Note: the PDK is modified. The flow below ran on ASAP7 with modified .lib files, in which the cells' delays, pin capacitances and power were randomly rescaled. The results are therefore not those of the original ASAP7. The other PDK files (.lef, .gds, wire RC) are unchanged.

<file path="config.mk">
export PLATFORM = asap7
export DESIGN_NAME = exc_ctrl
export DESIGN_NICKNAME = d
export VERILOG_FILES = /design/src/rtl/exc_ctrl.sv
export SDC_FILE = /design/constraint.sdc
export NUM_CORES = 1
export LEC_CHECK = 0
export BC_NLDM_LIB_FILES = /design/modified/asap7sc7p5t_AO_RVT_FF_nldm_211120.lib /design/modified/asap7sc7p5t_INVBUF_RVT_FF_nldm_220122.lib /design/modified/asap7sc7p5t_OA_RVT_FF_nldm_211120.lib /design/modified/asap7sc7p5t_SIMPLE_RVT_FF_nldm_211120.lib /design/modified/asap7sc7p5t_SEQ_RVT_FF_nldm_220123.lib
export BUFFER_PORTS_ARGS = -buffer_cell BUFx2_ASAP7_75t_R
export CAP_MARGIN = 20
export CORE_MARGIN = 1
export CORE_UTILIZATION = 56
export CORNER = BC
export CTS_CLUSTER_DIAMETER = 10
export CTS_CLUSTER_SIZE = 40
export DETAILED_ROUTE_END_ITERATION = 10
export GPL_TIMING_DRIVEN = 0
export PLACE_DENSITY = 0.93
export SYNTH_ARGS = -nofsm -noshare
export SYNTH_HDL_FRONTEND = slang
export SYNTH_SLANG_ARGS = --single-unit
</file>
<file path="constraint.sdc">
# times in ps, capacitances in fF
create_clock -name clk -period 190 [get_ports clk]
set_input_delay 9.5 -clock clk [delete_from_list [all_inputs] [get_ports clk]]
set_output_delay 9.5 -clock clk [all_outputs]
set_load 5 [all_outputs]
</file>
<file path="src/rtl/exc_ctrl.sv">
// rtl/exc_ctrl.sv - precise-exception control: per-stage fault capture, MEM commit, flushes and vector/ERET redirect
// Faults ride with each instruction to MEM; first fault recorded wins, interrupts preempt at commit.
module exc_ctrl #(
  parameter logic [31:0] RESET_VEC  = 32'hbfc00000,
  parameter logic [31:0] KSEG0_BASE = 32'h80000000
) (
  input  logic        clk,
  input  logic        rst,
  input  logic        stall,
  input  logic        IF_valid,
  input  logic [31:0] IF_pc,
  input  logic        IF_bd,
  input  logic        IF_adel,
  input  logic        IF_tlbRefill,
  input  logic        IF_tlbInv,
  input  logic        ID_ri,
  input  logic        ID_sys,
  input  logic        ID_bp,
  input  logic        ID_cpu,
  input  logic [1:0]  ID_cpuNum,
  input  logic        EX_ov,
  input  logic        EX_tr,
  input  logic        MEM_adel,
  input  logic        MEM_ades,
  input  logic        MEM_tlbRefill,
  input  logic        MEM_tlbInv,
  input  logic        MEM_tlbMod,
  input  logic        MEM_isStore,
  input  logic [31:0] MEM_addr,
  input  logic        interrupt,
  input  logic        statusEXL,
  input  logic        statusERL,
  input  logic        statusBEV,
  input  logic        causeIV,
  input  logic        eret,
  input  logic [31:0] regEPC,
  input  logic [31:0] regErrorEPC,
  output logic        excAccept,
  output logic [4:0]  excCode,
  output logic        bdOut,
  output logic [31:0] epcOut,
  output logic [1:0]  copNum,
  output logic [31:0] badVAddr,
  output logic        writeBadVAddr,
  output logic        IF_flush,
  output logic        ID_flush,
  output logic        EX_flush,
  output logic        MEM_flush,
  output logic        redirect,
  output logic [31:0] redirectPC
);

  typedef struct packed {
    logic        valid;
    logic [31:0] pc;
    logic        bd;
    logic        pending;
    logic [4:0]  code;
    logic [31:0] badv;
    logic [1:0]  cop;
    logic        refill;
  } slot_t;

  typedef enum logic [1:0] {S_RUN, S_FLUSH, S_ERET} state_t;

  state_t      r_state, w_next;
  slot_t       r_id, r_ex, r_mem;
  slot_t       w_if, w_id_m, w_ex_m, w_mem_m;
  logic [4:0]  r_code_q;
  logic        r_refill_q, r_exl_q;
  logic        w_run, w_irq, w_commit, w_eret_go;
  logic [4:0]  w_code;
  logic [31:0] w_base, w_off;

  always_comb begin
    w_if       = '0;
    w_if.valid = IF_valid;
    w_if.pc    = IF_pc;
    w_if.bd    = IF_bd;
    if (IF_valid) begin
      if (IF_adel) begin
        w_if.pending = 1'b1;
        w_if.code    = 5'd4;
        w_if.badv    = IF_pc;
      end else if (IF_tlbRefill || IF_tlbInv) begin
        w_if.pending = 1'b1;
        w_if.code    = 5'd2;
        w_if.badv    = IF_pc;
        w_if.refill  = IF_tlbRefill;
      end
    end
  end

  always_comb begin
    w_id_m = r_id;
    if (r_id.valid && !r_id.pending) begin
      if (ID_cpu) begin
        w_id_m.pending = 1'b1;
        w_id_m.code    = 5'd11;
        w_id_m.cop     = ID_cpuNum;
      end else if (ID_ri) begin
        w_id_m.pending = 1'b1;
        w_id_m.code    = 5'd10;
      end else if (ID_sys) begin
        w_id_m.pending = 1'b1;
        w_id_m.code    = 5'd8;
      end else if (ID_bp) begin
        w_id_m.pending = 1'b1;
        w_id_m.code    = 5'd9;
      end
    end
  end

  always_comb begin
    w_ex_m = r_ex;
    if (r_ex.valid && !r_ex.pending) begin
      if (EX_ov) begin
        w_ex_m.pending = 1'b1;
        w_ex_m.code    = 5'd12;
      end else if (EX_tr) begin
        w_ex_m.pending = 1'b1;
        w_ex_m.code    = 5'd13;
      end
    end
  end

  always_comb begin
    w_mem_m = r_mem;
    if (r_mem.valid && !r_mem.pending) begin
      if (MEM_adel || MEM_ades) begin
        w_mem_m.pending = 1'b1;
        w_mem_m.code    = MEM_adel ? 5'd4 : 5'd5;
        w_mem_m.badv    = MEM_addr;
      end else if (MEM_tlbRefill || MEM_tlbInv) begin
        w_mem_m.pending = 1'b1;
        w_mem_m.code    = MEM_isStore ? 5'd3 : 5'd2;
        w_mem_m.badv    = MEM_addr;
        w_mem_m.refill  = MEM_tlbRefill;
      end else if (MEM_tlbMod) begin
        w_mem_m.pending = 1'b1;
        w_mem_m.code    = 5'd1;
        w_mem_m.badv    = MEM_addr;
      end
    end
  end

  assign w_run     = rst && (r_state == S_RUN);
  assign w_irq     = w_run && w_mem_m.valid && interrupt;
  assign w_commit  = w_irq || (w_run && w_mem_m.valid && w_mem_m.pending);
  assign w_code    = w_irq ? 5'd0 : w_mem_m.code;
  assign w_eret_go = w_run && eret && !w_commit;

  // Refill vector only applies when the fault was taken outside an exception handler
  assign w_base = statusBEV ? (RESET_VEC + 32'h200) : KSEG0_BASE;
  assign w_off  = (r_refill_q && !r_exl_q)           ? 32'h0   :
                  ((r_code_q == 5'd0) && causeIV)    ? 32'h200 : 32'h180;

  always_comb begin
    w_next        = r_state;
    excAccept     = 1'b0;
    excCode       = 5'd0;
    bdOut         = 1'b0;
    epcOut        = 32'h0;
    copNum        = 2'd0;
    badVAddr      = 32'h0;
    writeBadVAddr = 1'b0;
    IF_flush      = 1'b0;
    ID_flush      = 1'b0;
    EX_flush      = 1'b0;
    MEM_flush     = 1'b0;
    redirect      = 1'b0;
    redirectPC    = 32'h0;
    case (r_state)
      S_RUN: begin
        if (w_commit) begin
          excAccept = 1'b1;
          excCode   = w_code;
          bdOut     = w_mem_m.bd;
          epcOut    = w_mem_m.bd ? (w_mem_m.pc - 32'd4) : w_mem_m.pc;
          if (!w_irq) begin
            copNum        = w_mem_m.cop;
            badVAddr      = w_mem_m.badv;
            writeBadVAddr = (w_code >= 5'd1) && (w_code <= 5'd5);
          end
          IF_flush  = 1'b1;
          ID_flush  = 1'b1;
          EX_flush  = 1'b1;
          MEM_flush = 1'b1;
          w_next    = S_FLUSH;
        end else if (w_eret_go) begin
          IF_flush = 1'b1;
          ID_flush = 1'b1;
          w_next   = S_ERET;
        end
      end
      S_FLUSH: begin
        redirect   = rst;
        redirectPC = rst ? (w_base + w_off) : 32'h0;
        w_next     = S_RUN;
      end
      S_ERET: begin
        redirect   = rst;
        redirectPC = !rst ? 32'h0 : (statusERL ? regErrorEPC : regEPC);
        w_next     = S_RUN;
      end
      default: w_next = S_RUN;
    endcase
  end

  always_ff @(posedge clk) begin
    if (!rst) r_state <= S_RUN;
    else      r_state <= w_next;
  end

  always_ff @(posedge clk) begin
    if (!rst) begin
      r_code_q   <= 5'd0;
      r_refill_q <= 1'b0;
      r_exl_q    <= 1'b0;
    end else if (w_commit) begin
      r_code_q   <= w_code;
      r_refill_q <= !w_irq && w_mem_m.refill;
      r_exl_q    <= statusEXL;
    end
  end

  // A flush must clear its slot even while the pipe is stalled
  always_ff @(posedge clk) begin
    if (!rst) begin
      r_id  <= '0;
      r_ex  <= '0;
      r_mem <= '0;
    end else begin
      if (IF_flush)    r_id <= '0;
      else if (!stall) r_id <= w_if;
      if (ID_flush)    r_ex <= '0;
      else if (!stall) r_ex <= w_id_m;
      if (EX_flush)    r_mem <= '0;
      else if (!stall) r_mem <= w_ex_m;
    end
  end

endmodule

</file>
<file path="asap7_excerpts/config.mk">
# From asap7/config.mk (excerpt)
# The design's config.mk overrides what is set with ?=.
export DONT_USE_CELLS          = *x1p*_ASAP7* *xp*_ASAP7*
export DONT_USE_CELLS          += SDF* ICG*
export IO_PLACER_H             ?= M4
export IO_PLACER_V             ?= M5
export MIN_ROUTING_LAYER       ?= M2
export MIN_CLK_ROUTING_LAYER   ?= M4
export MAX_ROUTING_LAYER       ?= M7
</file>
<file path="asap7_excerpts/tech.lef">
# From asap7/lef/asap7_tech_1x_201209.lef (excerpt)
LAYER M1
  TYPE ROUTING ;
  DIRECTION VERTICAL ;
  PITCH 0.036 ;
  WIDTH 0.018 ;
END M1
LAYER M2
  TYPE ROUTING ;
  DIRECTION HORIZONTAL ;
  WIDTH 0.018 ;
  PITCH 0.045 0.036 ;
END M2
LAYER M3
  TYPE ROUTING ;
  DIRECTION VERTICAL ;
  PITCH 0.036 ;
  WIDTH 0.018 ;
END M3
LAYER M4
  TYPE ROUTING ;
  DIRECTION HORIZONTAL ;
  PITCH 0.048 ;
  WIDTH 0.024 ;
END M4
LAYER M5
  TYPE ROUTING ;
  DIRECTION VERTICAL ;
  PITCH 0.048 ;
  WIDTH 0.024 ;
END M5
LAYER M6
  TYPE ROUTING ;
  DIRECTION HORIZONTAL ;
  PITCH 0.064 ;
  WIDTH 0.032 ;
END M6
LAYER M7
  TYPE ROUTING ;
  DIRECTION VERTICAL ;
  PITCH 0.064 ;
  WIDTH 0.032 ;
  TYPE ROUTING ;
  DIRECTION VERTICAL ;
END M7
# From asap7/lef/asap7sc7p5t_28_R_1x_220121a.lef (excerpt)
SITE asap7sc7p5t
  CLASS CORE ;
  SIZE 0.054 BY 0.270 ;
END asap7sc7p5t
</file>
<file path="asap7_excerpts/setRC.tcl">
# From asap7/setRC.tcl (excerpt)
# Resistance in kohm and capacitance in fF, per um of wire. Final timing uses extracted values instead.
set_layer_rc -layer M2 -resistance 4.62311E-02 -capacitance 1.84542E-01
set_layer_rc -layer M3 -resistance 3.63251E-02 -capacitance 1.53955E-01
set_layer_rc -layer M4 -resistance 2.03083E-02 -capacitance 1.89434E-01
set_layer_rc -layer M5 -resistance 1.93005E-02 -capacitance 1.71593E-01
set_layer_rc -layer M6 -resistance 1.18619E-02 -capacitance 1.76146E-01
set_layer_rc -layer M7 -resistance 1.25311E-02 -capacitance 1.47030E-01
set_wire_rc -signal -resistance 3.23151E-02 -capacitance 1.73323E-01
set_wire_rc -clock -resistance 5.13971E-02 -capacitance 1.44549E-01
</file>
<file path="asap7_excerpts/modified/cells.lib">
/* modified .lib (not the original values) */
/* Excerpt of the modified library that the flow read. Cells: for some kinds of gate, the type with
   the most instances after synthesis. Some cells of the worst setup path after layout are included.
   Some of that path's arcs have their delay table, with only the index points near the path's slews
   and loads. Of an arc's conditions, only those that set its delay on the path are kept. Further
   tables are examples, with their first few index points only. All files have the units and
   conditions of the first. Other cells, attributes and tables are omitted. */
/* /design/modified/asap7sc7p5t_AO_RVT_FF_nldm_211120.lib (modified) */
library (asap7sc7p5t_AO_RVT_FF_nldm_211120) {
  delay_model : table_lookup;
  capacitive_load_unit (1,ff);
  leakage_power_unit : "1pW";
  time_unit : "1ps";
  voltage_unit : "1V";
  nom_voltage : 0.77;
  lu_table_template (delay_template_7x7_x1) {
    variable_1 : input_net_transition;
    variable_2 : total_output_net_capacitance;
  }
  cell (AO21x1_ASAP7_75t_R) {
    area : 0.08748;
    leakage_power () {
      value : 72.1733;
    }
    pin (Y) {
      direction : output;
      function : "(A1 * A2) + (B)";
      max_capacitance : 46.08;
      timing () {
        related_pin : "A1";
        timing_sense : positive_unate;
        timing_type : combinational;
        cell_rise (delay_template_7x7_x1) {
          index_1 ("5, 10");
          index_2 ("0.72, 1.44, 2.88");
          values ( \
            "8.12163, 9.6199, 12.3035", \
            "8.69992, 10.2006, 12.8807" \
          );
        }
      }
    }
    pin (A1) {
      direction : input;
      capacitance : 0.700609;
    }
    pin (A2) {
      direction : input;
      capacitance : 0.716615;
    }
    pin (B) {
      direction : input;
      capacitance : 0.716943;
    }
  }
}
/* /design/modified/asap7sc7p5t_INVBUF_RVT_FF_nldm_220122.lib (modified) */
library (asap7sc7p5t_INVBUF_RVT_FF_nldm_211120) {
  lu_table_template (delay_template_7x7_x1) {
    variable_1 : input_net_transition;
    variable_2 : total_output_net_capacitance;
  }
  cell (BUFx2_ASAP7_75t_R) {
    area : 0.0729;
    leakage_power () {
      value : 108.723;
    }
    pin (Y) {
      direction : output;
      function : "A";
      max_capacitance : 92.16;
    }
    pin (A) {
      direction : input;
      capacitance : 0.490486;
    }
  }
  cell (BUFx6f_ASAP7_75t_R) {
    area : 0.1458;
    pin (Y) {
      direction : output;
      function : "A";
      max_capacitance : 184.32;
      timing () {
        related_pin : "A";
        timing_sense : positive_unate;
        timing_type : combinational;
        cell_rise (delay_template_7x7_x1) {
          index_1 ("5, 10, 20");
          index_2 ("5.76, 11.52");
          values ( \
            "7.34063, 9.01501", \
            "8.23382, 9.89366", \
            "9.69006, 11.3571" \
          );
        }
        cell_fall (delay_template_7x7_x1) {
          index_1 ("5, 10");
          index_2 ("2.88, 5.76");
          values ( \
            "6.6474, 7.57701", \
            "7.61811, 8.54094" \
          );
        }
      }
    }
    pin (A) {
      direction : input;
      capacitance : 1.13319;
    }
  }
  cell (INVx1_ASAP7_75t_R) {
    area : 0.04374;
    leakage_power () {
      value : 22.179;
    }
    pin (Y) {
      direction : output;
      function : "!A";
      max_capacitance : 46.08;
      timing () {
        related_pin : "A";
        timing_sense : negative_unate;
        timing_type : combinational;
        cell_rise (delay_template_7x7_x1) {
          index_1 ("5, 10, 20");
          index_2 ("0.72, 1.44, 2.88");
          values ( \
            "4.58177, 6.32393, 9.73535", \
            "5.88563, 7.80744, 11.2035", \
            "7.73084, 10.2836, 14.3061" \
          );
        }
      }
    }
    pin (A) {
      direction : input;
      capacitance : 0.656367;
    }
  }
}
/* /design/modified/asap7sc7p5t_OA_RVT_FF_nldm_211120.lib (modified) */
library (asap7sc7p5t_OA_RVT_FF_nldm_211120) {
  lu_table_template (delay_template_7x7_x1) {
    variable_1 : input_net_transition;
    variable_2 : total_output_net_capacitance;
  }
  power_lut_template (power_template_7x7_x1) {
    variable_1 : input_transition_time;
    variable_2 : total_output_net_capacitance;
  }
  cell (OA211x2_ASAP7_75t_R) {
    area : 0.11664;
    leakage_power () {
      value : 93.3895;
    }
    pin (Y) {
      direction : output;
      function : "(A1 * B * C) + (A2 * B * C)";
      max_capacitance : 92.16;
      timing () {
        related_pin : "A1";
        timing_sense : positive_unate;
        timing_type : combinational;
        cell_rise (delay_template_7x7_x1) {
          index_1 ("5, 10");
          index_2 ("1.44, 2.88, 5.76");
          values ( \
            "9.48591, 10.8993, 13.2337", \
            "10.1816, 11.5481, 13.8937" \
          );
        }
      }
      internal_power () {
        related_pin : "C";
        when : "(!A1 * A2 * B)";
        rise_power (power_template_7x7_x1) {
          index_1 ("5, 10");
          index_2 ("1.44, 2.88");
          values ( \
            "0.237034, 0.24323", \
            "0.234835, 0.240822" \
          );
        }
      }
    }
    pin (A1) {
      direction : input;
      capacitance : 0.616929;
    }
    pin (A2) {
      direction : input;
      capacitance : 0.650278;
    }
    pin (B) {
      direction : input;
      capacitance : 0.498199;
    }
    pin (C) {
      direction : input;
      capacitance : 0.509878;
    }
  }
}
/* /design/modified/asap7sc7p5t_SIMPLE_RVT_FF_nldm_211120.lib (modified) */
library (asap7sc7p5t_SIMPLE_RVT_FF_nldm_250407) {
  lu_table_template (delay_template_7x7) {
    variable_1 : input_net_transition;
    variable_2 : total_output_net_capacitance;
  }
  power_lut_template (power_template_7x7) {
    variable_1 : input_transition_time;
    variable_2 : total_output_net_capacitance;
  }
  cell (AND2x2_ASAP7_75t_R) {
    area : 0.08748;
    cell_leakage_power : 72.1977;
    leakage_power () {
      value : 72.1977;
    }
    pin (Y) {
      direction : output;
      function : "(A * B)";
      max_capacitance : 92.16;
    }
    pin (A) {
      direction : input;
      capacitance : 0.639046;
    }
    pin (B) {
      direction : input;
      capacitance : 0.652022;
    }
  }
  cell (AND3x4_ASAP7_75t_R) {
    area : 0.20412;
    pin (Y) {
      direction : output;
      function : "(A * B * C)";
      max_capacitance : 184.32;
      timing () {
        related_pin : "B";
        timing_sense : positive_unate;
        timing_type : combinational;
        cell_rise (delay_template_7x7) {
          index_1 ("5, 10, 20");
          index_2 ("2.88, 5.76");
          values ( \
            "16.011, 18.3439", \
            "16.9143, 19.2452", \
            "18.5712, 20.8953" \
          );
        }
      }
    }
    pin (A) {
      direction : input;
      capacitance : 1.22634;
    }
    pin (B) {
      direction : input;
      capacitance : 1.176;
    }
    pin (C) {
      direction : input;
      capacitance : 1.21609;
    }
  }
  cell (AND4x1_ASAP7_75t_R) {
    area : 0.10206;
    pin (Y) {
      direction : output;
      function : "(A * B * C * D)";
      max_capacitance : 46.08;
      timing () {
        related_pin : "A";
        timing_sense : positive_unate;
        timing_type : combinational;
        cell_rise (delay_template_7x7) {
          index_1 ("5, 10, 20");
          index_2 ("1.44, 2.88");
          values ( \
            "17.3165, 21.1428", \
            "18.23, 22.0467", \
            "20.2667, 24.0719" \
          );
        }
      }
    }
    pin (A) {
      direction : input;
      capacitance : 0.743077;
    }
    pin (B) {
      direction : input;
      capacitance : 0.693661;
    }
    pin (C) {
      direction : input;
      capacitance : 0.691685;
    }
    pin (D) {
      direction : input;
      capacitance : 0.711963;
    }
  }
  cell (AND4x2_ASAP7_75t_R) {
    area : 0.11664;
    pin (Y) {
      direction : output;
      function : "(A * B * C * D)";
      max_capacitance : 92.16;
      timing () {
        related_pin : "B";
        timing_sense : positive_unate;
        timing_type : combinational;
        cell_rise (delay_template_7x7) {
          index_1 ("5, 10");
          index_2 ("2.88, 5.76");
          values ( \
            "22.3991, 26.6111", \
            "23.1475, 27.3534" \
          );
        }
      }
    }
    pin (A) {
      direction : input;
      capacitance : 0.742238;
    }
    pin (B) {
      direction : input;
      capacitance : 0.693415;
    }
    pin (C) {
      direction : input;
      capacitance : 0.690845;
    }
    pin (D) {
      direction : input;
      capacitance : 0.710881;
    }
  }
  cell (NAND2x1_ASAP7_75t_R) {
    area : 0.08748;
    cell_leakage_power : 62.7996;
    leakage_power () {
      value : 62.7996;
    }
    pin (Y) {
      direction : output;
      function : "(!A) + (!B)";
      max_capacitance : 46.08;
      timing () {
        related_pin : "A";
        timing_sense : negative_unate;
        timing_type : combinational;
        cell_rise (delay_template_7x7) {
          index_1 ("5, 10");
          index_2 ("0.72, 1.44");
          values ( \
            "4.49787, 5.65918", \
            "5.44851, 6.61676" \
          );
        }
      }
      internal_power () {
        related_pin : "B";
        rise_power (power_template_7x7) {
          index_1 ("5, 10");
          index_2 ("0.72, 1.44, 2.88");
          values ( \
            "0.305611, 0.334131, 0.360227", \
            "0.278735, 0.303479, 0.332261" \
          );
        }
      }
    }
    pin (A) {
      direction : input;
      capacitance : 0.949502;
    }
    pin (B) {
      direction : input;
      capacitance : 0.950884;
    }
  }
  cell (NOR2x1_ASAP7_75t_R) {
    area : 0.08748;
    cell_leakage_power : 36.6983;
    leakage_power () {
      value : 36.6983;
    }
    pin (Y) {
      direction : output;
      function : "(!A * !B)";
      max_capacitance : 46.08;
      timing () {
        related_pin : "A";
        timing_sense : negative_unate;
        timing_type : combinational;
        cell_rise (delay_template_7x7) {
          index_1 ("5, 10");
          index_2 ("0.72, 1.44");
          values ( \
            "5.14832, 6.5817", \
            "6.07307, 7.5522" \
          );
        }
      }
    }
    pin (A) {
      direction : input;
      capacitance : 1.37269;
    }
    pin (B) {
      direction : input;
      capacitance : 1.39128;
    }
  }
  cell (OR2x2_ASAP7_75t_R) {
    area : 0.08748;
    cell_leakage_power : 88.6432;
    leakage_power () {
      value : 88.6432;
    }
    pin (Y) {
      direction : output;
      function : "(A) + (B)";
      max_capacitance : 92.16;
      timing () {
        related_pin : "A";
        timing_sense : positive_unate;
        timing_type : combinational;
        cell_rise (delay_template_7x7) {
          index_1 ("5, 10, 20");
          index_2 ("1.44, 2.88");
          values ( \
            "8.42738, 9.81701", \
            "9.3482, 10.7342", \
            "11.0837, 12.4696" \
          );
        }
      }
    }
    pin (A) {
      direction : input;
      capacitance : 0.694684;
    }
    pin (B) {
      direction : input;
      capacitance : 0.692171;
    }
  }
  cell (TIELOx1_ASAP7_75t_R) {
    area : 0.04374;
    cell_leakage_power : 1.64235;
    leakage_power () {
      value : 1.64235;
    }
    pin (L) {
      direction : output;
      function : "0";
    }
  }
  cell (XNOR2x2_ASAP7_75t_R) {
    area : 0.16038;
    cell_leakage_power : 155.909;
    leakage_power () {
      value : 155.909;
    }
    pin (Y) {
      direction : output;
      function : "(A * B) + (!A * !B)";
      max_capacitance : 92.16;
      timing () {
        related_pin : "A";
        timing_sense : negative_unate;
        timing_type : combinational;
        when : "!B";
        cell_fall (delay_template_7x7) {
          index_1 ("10, 20, 40");
          index_2 ("1.44, 2.88");
          values ( \
            "19.901, 21.8851", \
            "21.7397, 23.7151", \
            "24.2354, 26.2111" \
          );
        }
      }
    }
    pin (A) {
      direction : input;
      capacitance : 1.37444;
    }
    pin (B) {
      direction : input;
      capacitance : 1.28821;
    }
  }
}
/* /design/modified/asap7sc7p5t_SEQ_RVT_FF_nldm_220123.lib (modified) */
library (asap7sc7p5t_SEQ_RVT_FF_nldm_220123) {
  lu_table_template (delay_template_7x7) {
    variable_1 : input_net_transition;
    variable_2 : total_output_net_capacitance;
  }
  power_lut_template (passive_power_template_7x1) {
    variable_1 : input_transition_time;
  }
  cell (DFFHQNx1_ASAP7_75t_R) {
    area : 0.2916;
    leakage_power () {
      value : 91.9258;
    }
    pin (QN) {
      direction : output;
      function : "IQN";
      max_capacitance : 46.08;
    }
    pin (CLK) {
      direction : input;
      capacitance : 0.448929;
      internal_power () {
        when : "(!D * !QN)";
        fall_power (passive_power_template_7x1) {
          index_1 ("5, 10");
          values ( \
            "0.912422, 0.905057" \
          );
        }
      }
    }
    pin (D) {
      direction : input;
      capacitance : 0.534361;
    }
    ff (IQN,IQNN) {
      clocked_on : "CLK";
      next_state : "!D";
    }
  }
  cell (DFFHQNx2_ASAP7_75t_R) {
    area : 0.30618;
    pin (QN) {
      direction : output;
      function : "IQN";
      max_capacitance : 92.16;
      timing () {
        related_pin : "CLK";
        timing_sense : non_unate;
        timing_type : rising_edge;
        cell_rise (delay_template_7x7) {
          index_1 ("10, 20");
          index_2 ("2.88, 5.76");
          values ( \
            "33.1456, 37.7073", \
            "35.0602, 39.6035" \
          );
        }
      }
    }
    pin (CLK) {
      direction : input;
      capacitance : 0.448885;
    }
    pin (D) {
      direction : input;
      capacitance : 0.534536;
    }
    ff (IQN,IQNN) {
      clocked_on : "CLK";
      next_state : "!D";
    }
  }
}
</file>
# results with the modified .lib
Cells and area after synthesis, for the excerpt's cell types:

Cells by type
* DFFHQNx1: number 226, area 65.902 um^2
* OA211x2: number 210, area 24.494 um^2
* NAND2x1: number 177, area 15.484 um^2
* INVx1: number 130, area 5.686 um^2
* AND2x2: number 121, area 10.585 um^2
* AO21x1: number 116, area 10.148 um^2
* BUFx2: number 97, area 7.071 um^2
* XNOR2x2: number 19, area 3.047 um^2
* AND4x1: number 14, area 1.429 um^2
* NOR2x1: number 14, area 1.225 um^2
* OR2x2: number 8, area 0.700 um^2
* AND4x2: number 6, area 0.700 um^2
* AND3x4: number 3, area 0.612 um^2
* BUFx6f: number 2, area 0.292 um^2
* TIELOx1: number 1, area 0.044 um^2
* types not in the excerpt (22): number 143, area 15.265 um^2
* total: number 1287, area 162.684 um^2

Worst setup path after layout, arc by arc:

Extracted parasitics: loads include the wires, and delays are computed at the effective capacitance, not at the whole load.

* kind: register -> output
* launch clock arrival: 36.1 ps

Arcs
* DFFHQNx2: arc CLK->QN, edges rise->rise, input wire delay 0.0 ps, input slew 16.3 ps, fanout 2, output load 3.14 fF, cell delay 34.5 ps
* AND3x4: arc B->Y, edges rise->rise, input wire delay 0.8 ps, input slew 16.1 ps, fanout 3, output load 2.64 fF, cell delay 17.7 ps
* AND4x2: arc B->Y, edges rise->rise, input wire delay 0.1 ps, input slew 7.8 ps, fanout 5, output load 5.03 fF, cell delay 25.3 ps
* BUFx6f: arc A->Y, edges rise->rise, input wire delay 1.4 ps, input slew 19.9 ps, fanout 7, output load 8.27 fF, cell delay 9.9 ps
* AND4x1: arc A->Y, edges rise->rise, input wire delay 0.4 ps, input slew 7.5 ps, fanout 1, output load 1.86 fF, cell delay 18.8 ps
* XNOR2x2: arc A->Y, edges rise->fall, input wire delay 0.3 ps, input slew 13.8 ps, fanout 1, output load 1.30 fF, cell delay 20.4 ps
* AND2x4: arc B->Y, edges fall->fall, input wire delay 0.1 ps, input slew 6.3 ps, fanout 1, output load 1.16 fF, cell delay 9.9 ps
* BUFx6f: arc A->Y, edges fall->fall, input wire delay 0.1 ps, input slew 4.0 ps, fanout 1, output load 5.15 fF, cell delay 6.9 ps

* data arrival time: 183.2 ps
* data required time: 180.5 ps
* path slack: -2.7 ps

# results with the modified .lib
==> metrics.md <==
| Metric | Value |
|---|---|
| Status | `complete, but fails checks` |
| Failing checks | `negative hold slack, negative setup slack` |
| Layout Skew | `roughly 4.6 ps` |
| VDD IR max | `roughly 9.9 mV` |
| Root buffer cell | `BUFx4` |
| Endpoints failing setup | `9` |
| Required @ worst endpoint | `181 ps` |
| Top FF cell, synth | `DFFHQNx1` |
| Clock Tree Buf Depth | `3` |
| Setup TNS | `-13.12 ps` |
| Max layer used | `M5` |
| M2 WL | `roughly 1.4 mm` |
| Largest family of logic cells by synthesized area | `simple AND/OR/NAND/NOR gates` |
| Complex-gate fraction of the synthesized area | `23.89%` |
| Skew-Pair Late Insertion Delay | `37 ps` |
| MaxCap Viol Count | `0` |
| Height of the die | `approximately 19 microns` |
| Critical Path Sink Type | `output pin` |
| DR WL/cell | `between 2 and 2.5 microns` |
| Total GRT Usage | `13.72%` |
| Post-synthesis sequential area ratio | `40.51%` |
| Asr flop ratio synth | `0%` |
| Pwr Total | `4.176 mW` |
| GP Congestion | `between 0.6 and 0.7` |
| Mean Syn Cell Area | `around 0.13 sq um` |
| First-pass GRT wire length | `between 6 and 7 mm` |
| Adder-cell share of the synthesized area | `0%` |
| Power per cell area | `just over 20000 mW/mm^2` |
| Post-layout minimum cycle time | `around 190 ps` |
| Top cells by area, synth | `DFFHQNx1, OA211x2, NAND2x1` |
| Hpwl dp | `roughly 3.0 mm` |
| Crit Path Max Fanout | `7` |
| Crit start category | `flip-flop` |
| Slew Limit Fails | `0` |
| Post-synthesis xor/xnor area fraction | `under 10%` |
| FF+latch count, synth | `about 230` |
| Syn Std Cell Area | `approximately 160 sq um` |
| Place WS | `22.44 ps` |
| Total number of vias | `14190` |
| Fin. Hold Viols | `1` |
| I/O Buffers | `~260` |
| Grt ovf | `0` |
| Ant. Diodes | `0` |
| Row count | `between 60 and 70` |
| Area leader, netlist | `DFFHQNx1` |
| Antenna Nets Post-Route | `0` |
| Hold slack | `-0.1280 ps` |
| Total I/O pin count | `267` |
| Reg clk slew, reported paths | `roughly 25 ps` |
| Die W | `~19 microns` |
| Largest net degree at the start of global routing | `41` |
| Share of post-route cells with drive strength above 1 | `a little under three fifths` |
| Final-stage net count | `1909` |
| Utilization after layout | `71.97%` |
| Htree depth | `1` |
| M3 WL | `between 2 and 2.5 mm` |
| Fillers | `~1200` |
| # clock sinks | `between 200 and 250` |
| Area taken by multi-input logic gates | `a little over 80 sq um` |
| Routed vias/inst | `7.548` |
| Syn. warnings | `1` |
| Post-Synthesis Cells | `~1300` |
| TritonCTS clock tree | `built` |
| Drt initial violations | `374` |
| Distinct cells, synth | `37` |
| Final worst-path cycle share | `101.4%` |
| Simple-Gate Fraction of Synth Area | `about a quarter` |
| Die area | `about 360 sq um` |
| Setup ws final | `-2.743 ps` |
| Layout area overhead | `25.97%` |
| RSZ-0062 raised after global routing | `yes` |
| # DRC | `0` |
| M4 routed WL | `about 630 microns` |
| Starting density of the core | `a little under three fifths` |
| Mapped Nets | `between 1000 and 1500` |
| Worst-margin pin slew | `approximately 30 ps` |
| Vias in the first global route | `12790` |
| Slew headroom | `around nine tenths` |
| Worst EP arrival | `roughly 180 ps` |
| DRT Pass-1 Iters | `4` |
| Final WL | `roughly 4.4 mm` |
| Core ar. | `roughly 280 sq um` |
| Register area | `roughly 66 sq um` |
| Static Leak | `124.0 nW` |
| Worst Hold Class | `primary input to flip-flop` |
| CTS buffer count | `10` |
| Crit path kind | `flip-flop to output pin` |
| Fmax achieved | `5188 MHz` |
| Share of the synthesized area in the top cell type | `40.51%` |
==> routing by layer <==
metal	vias to the layer above	GRT usage, %
M7	-	0
M6	0	0
M5	0	3.303
M4	187	2.707
M3	1364	30.57
M2	7366	29.59
M1	5274	-
==> through the flow <==
stage,instances,cell area (sq um)
finish,1880,204.9
global route,1880,204.9
CTS,1859,202.1
detailed placement,1672,185.3
global placement,1672,185.3
floorplan,1287,162.7
==> cells by family after synthesis <==
| logic type | count (synthesis) |
|---|---|
| simple gates | 428 |
| compound gates | 360 |
| buf+inv | 248 |
| flops | 226 |
| xor+xnor | 24 |
| other cells | 1 |
==> final timing paths <==
| check | start | endpoint | depth (start not counted) | slack, ps |
|---|---|---|---|---|
| worst max-delay path | r_mem[46] | epcOut[25] | 7 | -3 |
| worst min-delay path | IF_pc[9] | r_id[12] | 5 | -0.1 |
| worst max register to register | r_state[1] | r_id[51] | 8 | 45 |
| worst min register to register | r_id[13] | r_ex[13] | 2 | 28 |
==> cell type report <==
type / count / share of cell area [%]
plain buffers: 115 / 4.297
clock buffers: 12 / 0.8893
clock inverters: 3 / 0.4767
inverters: 132 / 2.846
multi-input cells: 812 / 40.57
flip-flops and latches: 226 / 32.23
well taps: 124 / 1.764
tie cells: 1 / 0.02134
repair buffers: 455 / 16.91
==> registers in the layout, summed over array words and instances (netlist names) <==
name and count:
r_ex 74, r_mem 74, r_id 70, r_code_q 4, r_state 2, r_exl_q 1
r_refill_q 1
==> critical path, cell delays in order (launching register included) <==
cell and delay, ps:
DFFHQNx2 35, AND3x4 18, AND4x2 25, BUFx6f 10
AND4x1 19, XNOR2x2 20, AND2x4 10, BUFx6f 7
==> what timing repair did <==
item                                   CTS  global route
pin swaps                               10            23
endpoints found under the hold margin   82            11
gates resized for setup                 25            34
setup endpoints to repair               21            27
setup buffers                           31            11
hold buffers                           141            11
==> synthesized netlist by cell type, types with 8 or more instances <==
library cell and number:
NAND2x1 177, NOR2x1 14, BUFx2 97, OA211x2 210, AND3x1 52, OR2x2 8, XNOR2x2 19, AND4x1 14
DFFHQNx1 226, AND2x2 121, AND2x4 12, AO21x1 116, INVx1 130, OA21x2 11, BUFx3 16
==> where the power goes <==
part | internal (mW) | switching (mW) | leakage (nW)
logic | 0.482 | 0.449 | 99.0
registers | 2.40 | 0.0605 | 22.7
clock network | 0.247 | 0.542 | 2.34
==> cells in the final DEF (no fill, tap or decap), types with 4 or more instances in the layout <==
cell type  count
OA211x2      210
AND2x2       118
AND3x4         9
INVx1        130
AOI21x1        6
NOR2x1        14
DFFHQNx2      10
BUFx2        493
DFFHQNx1     216
OA21x2        11
AND4x1        13
AND4x2         7
XNOR2x2       19
OR3x1          6
NAND2x1      177
BUFx8          8
AO21x1       116
BUFx4f         4
AND5x1         6
BUFx3         62
OR2x2          8
AND2x4        15
AND3x1        45
AO32x1         6
BUFx6f        12
Note: power is estimated with default switching activity, not from simulation.
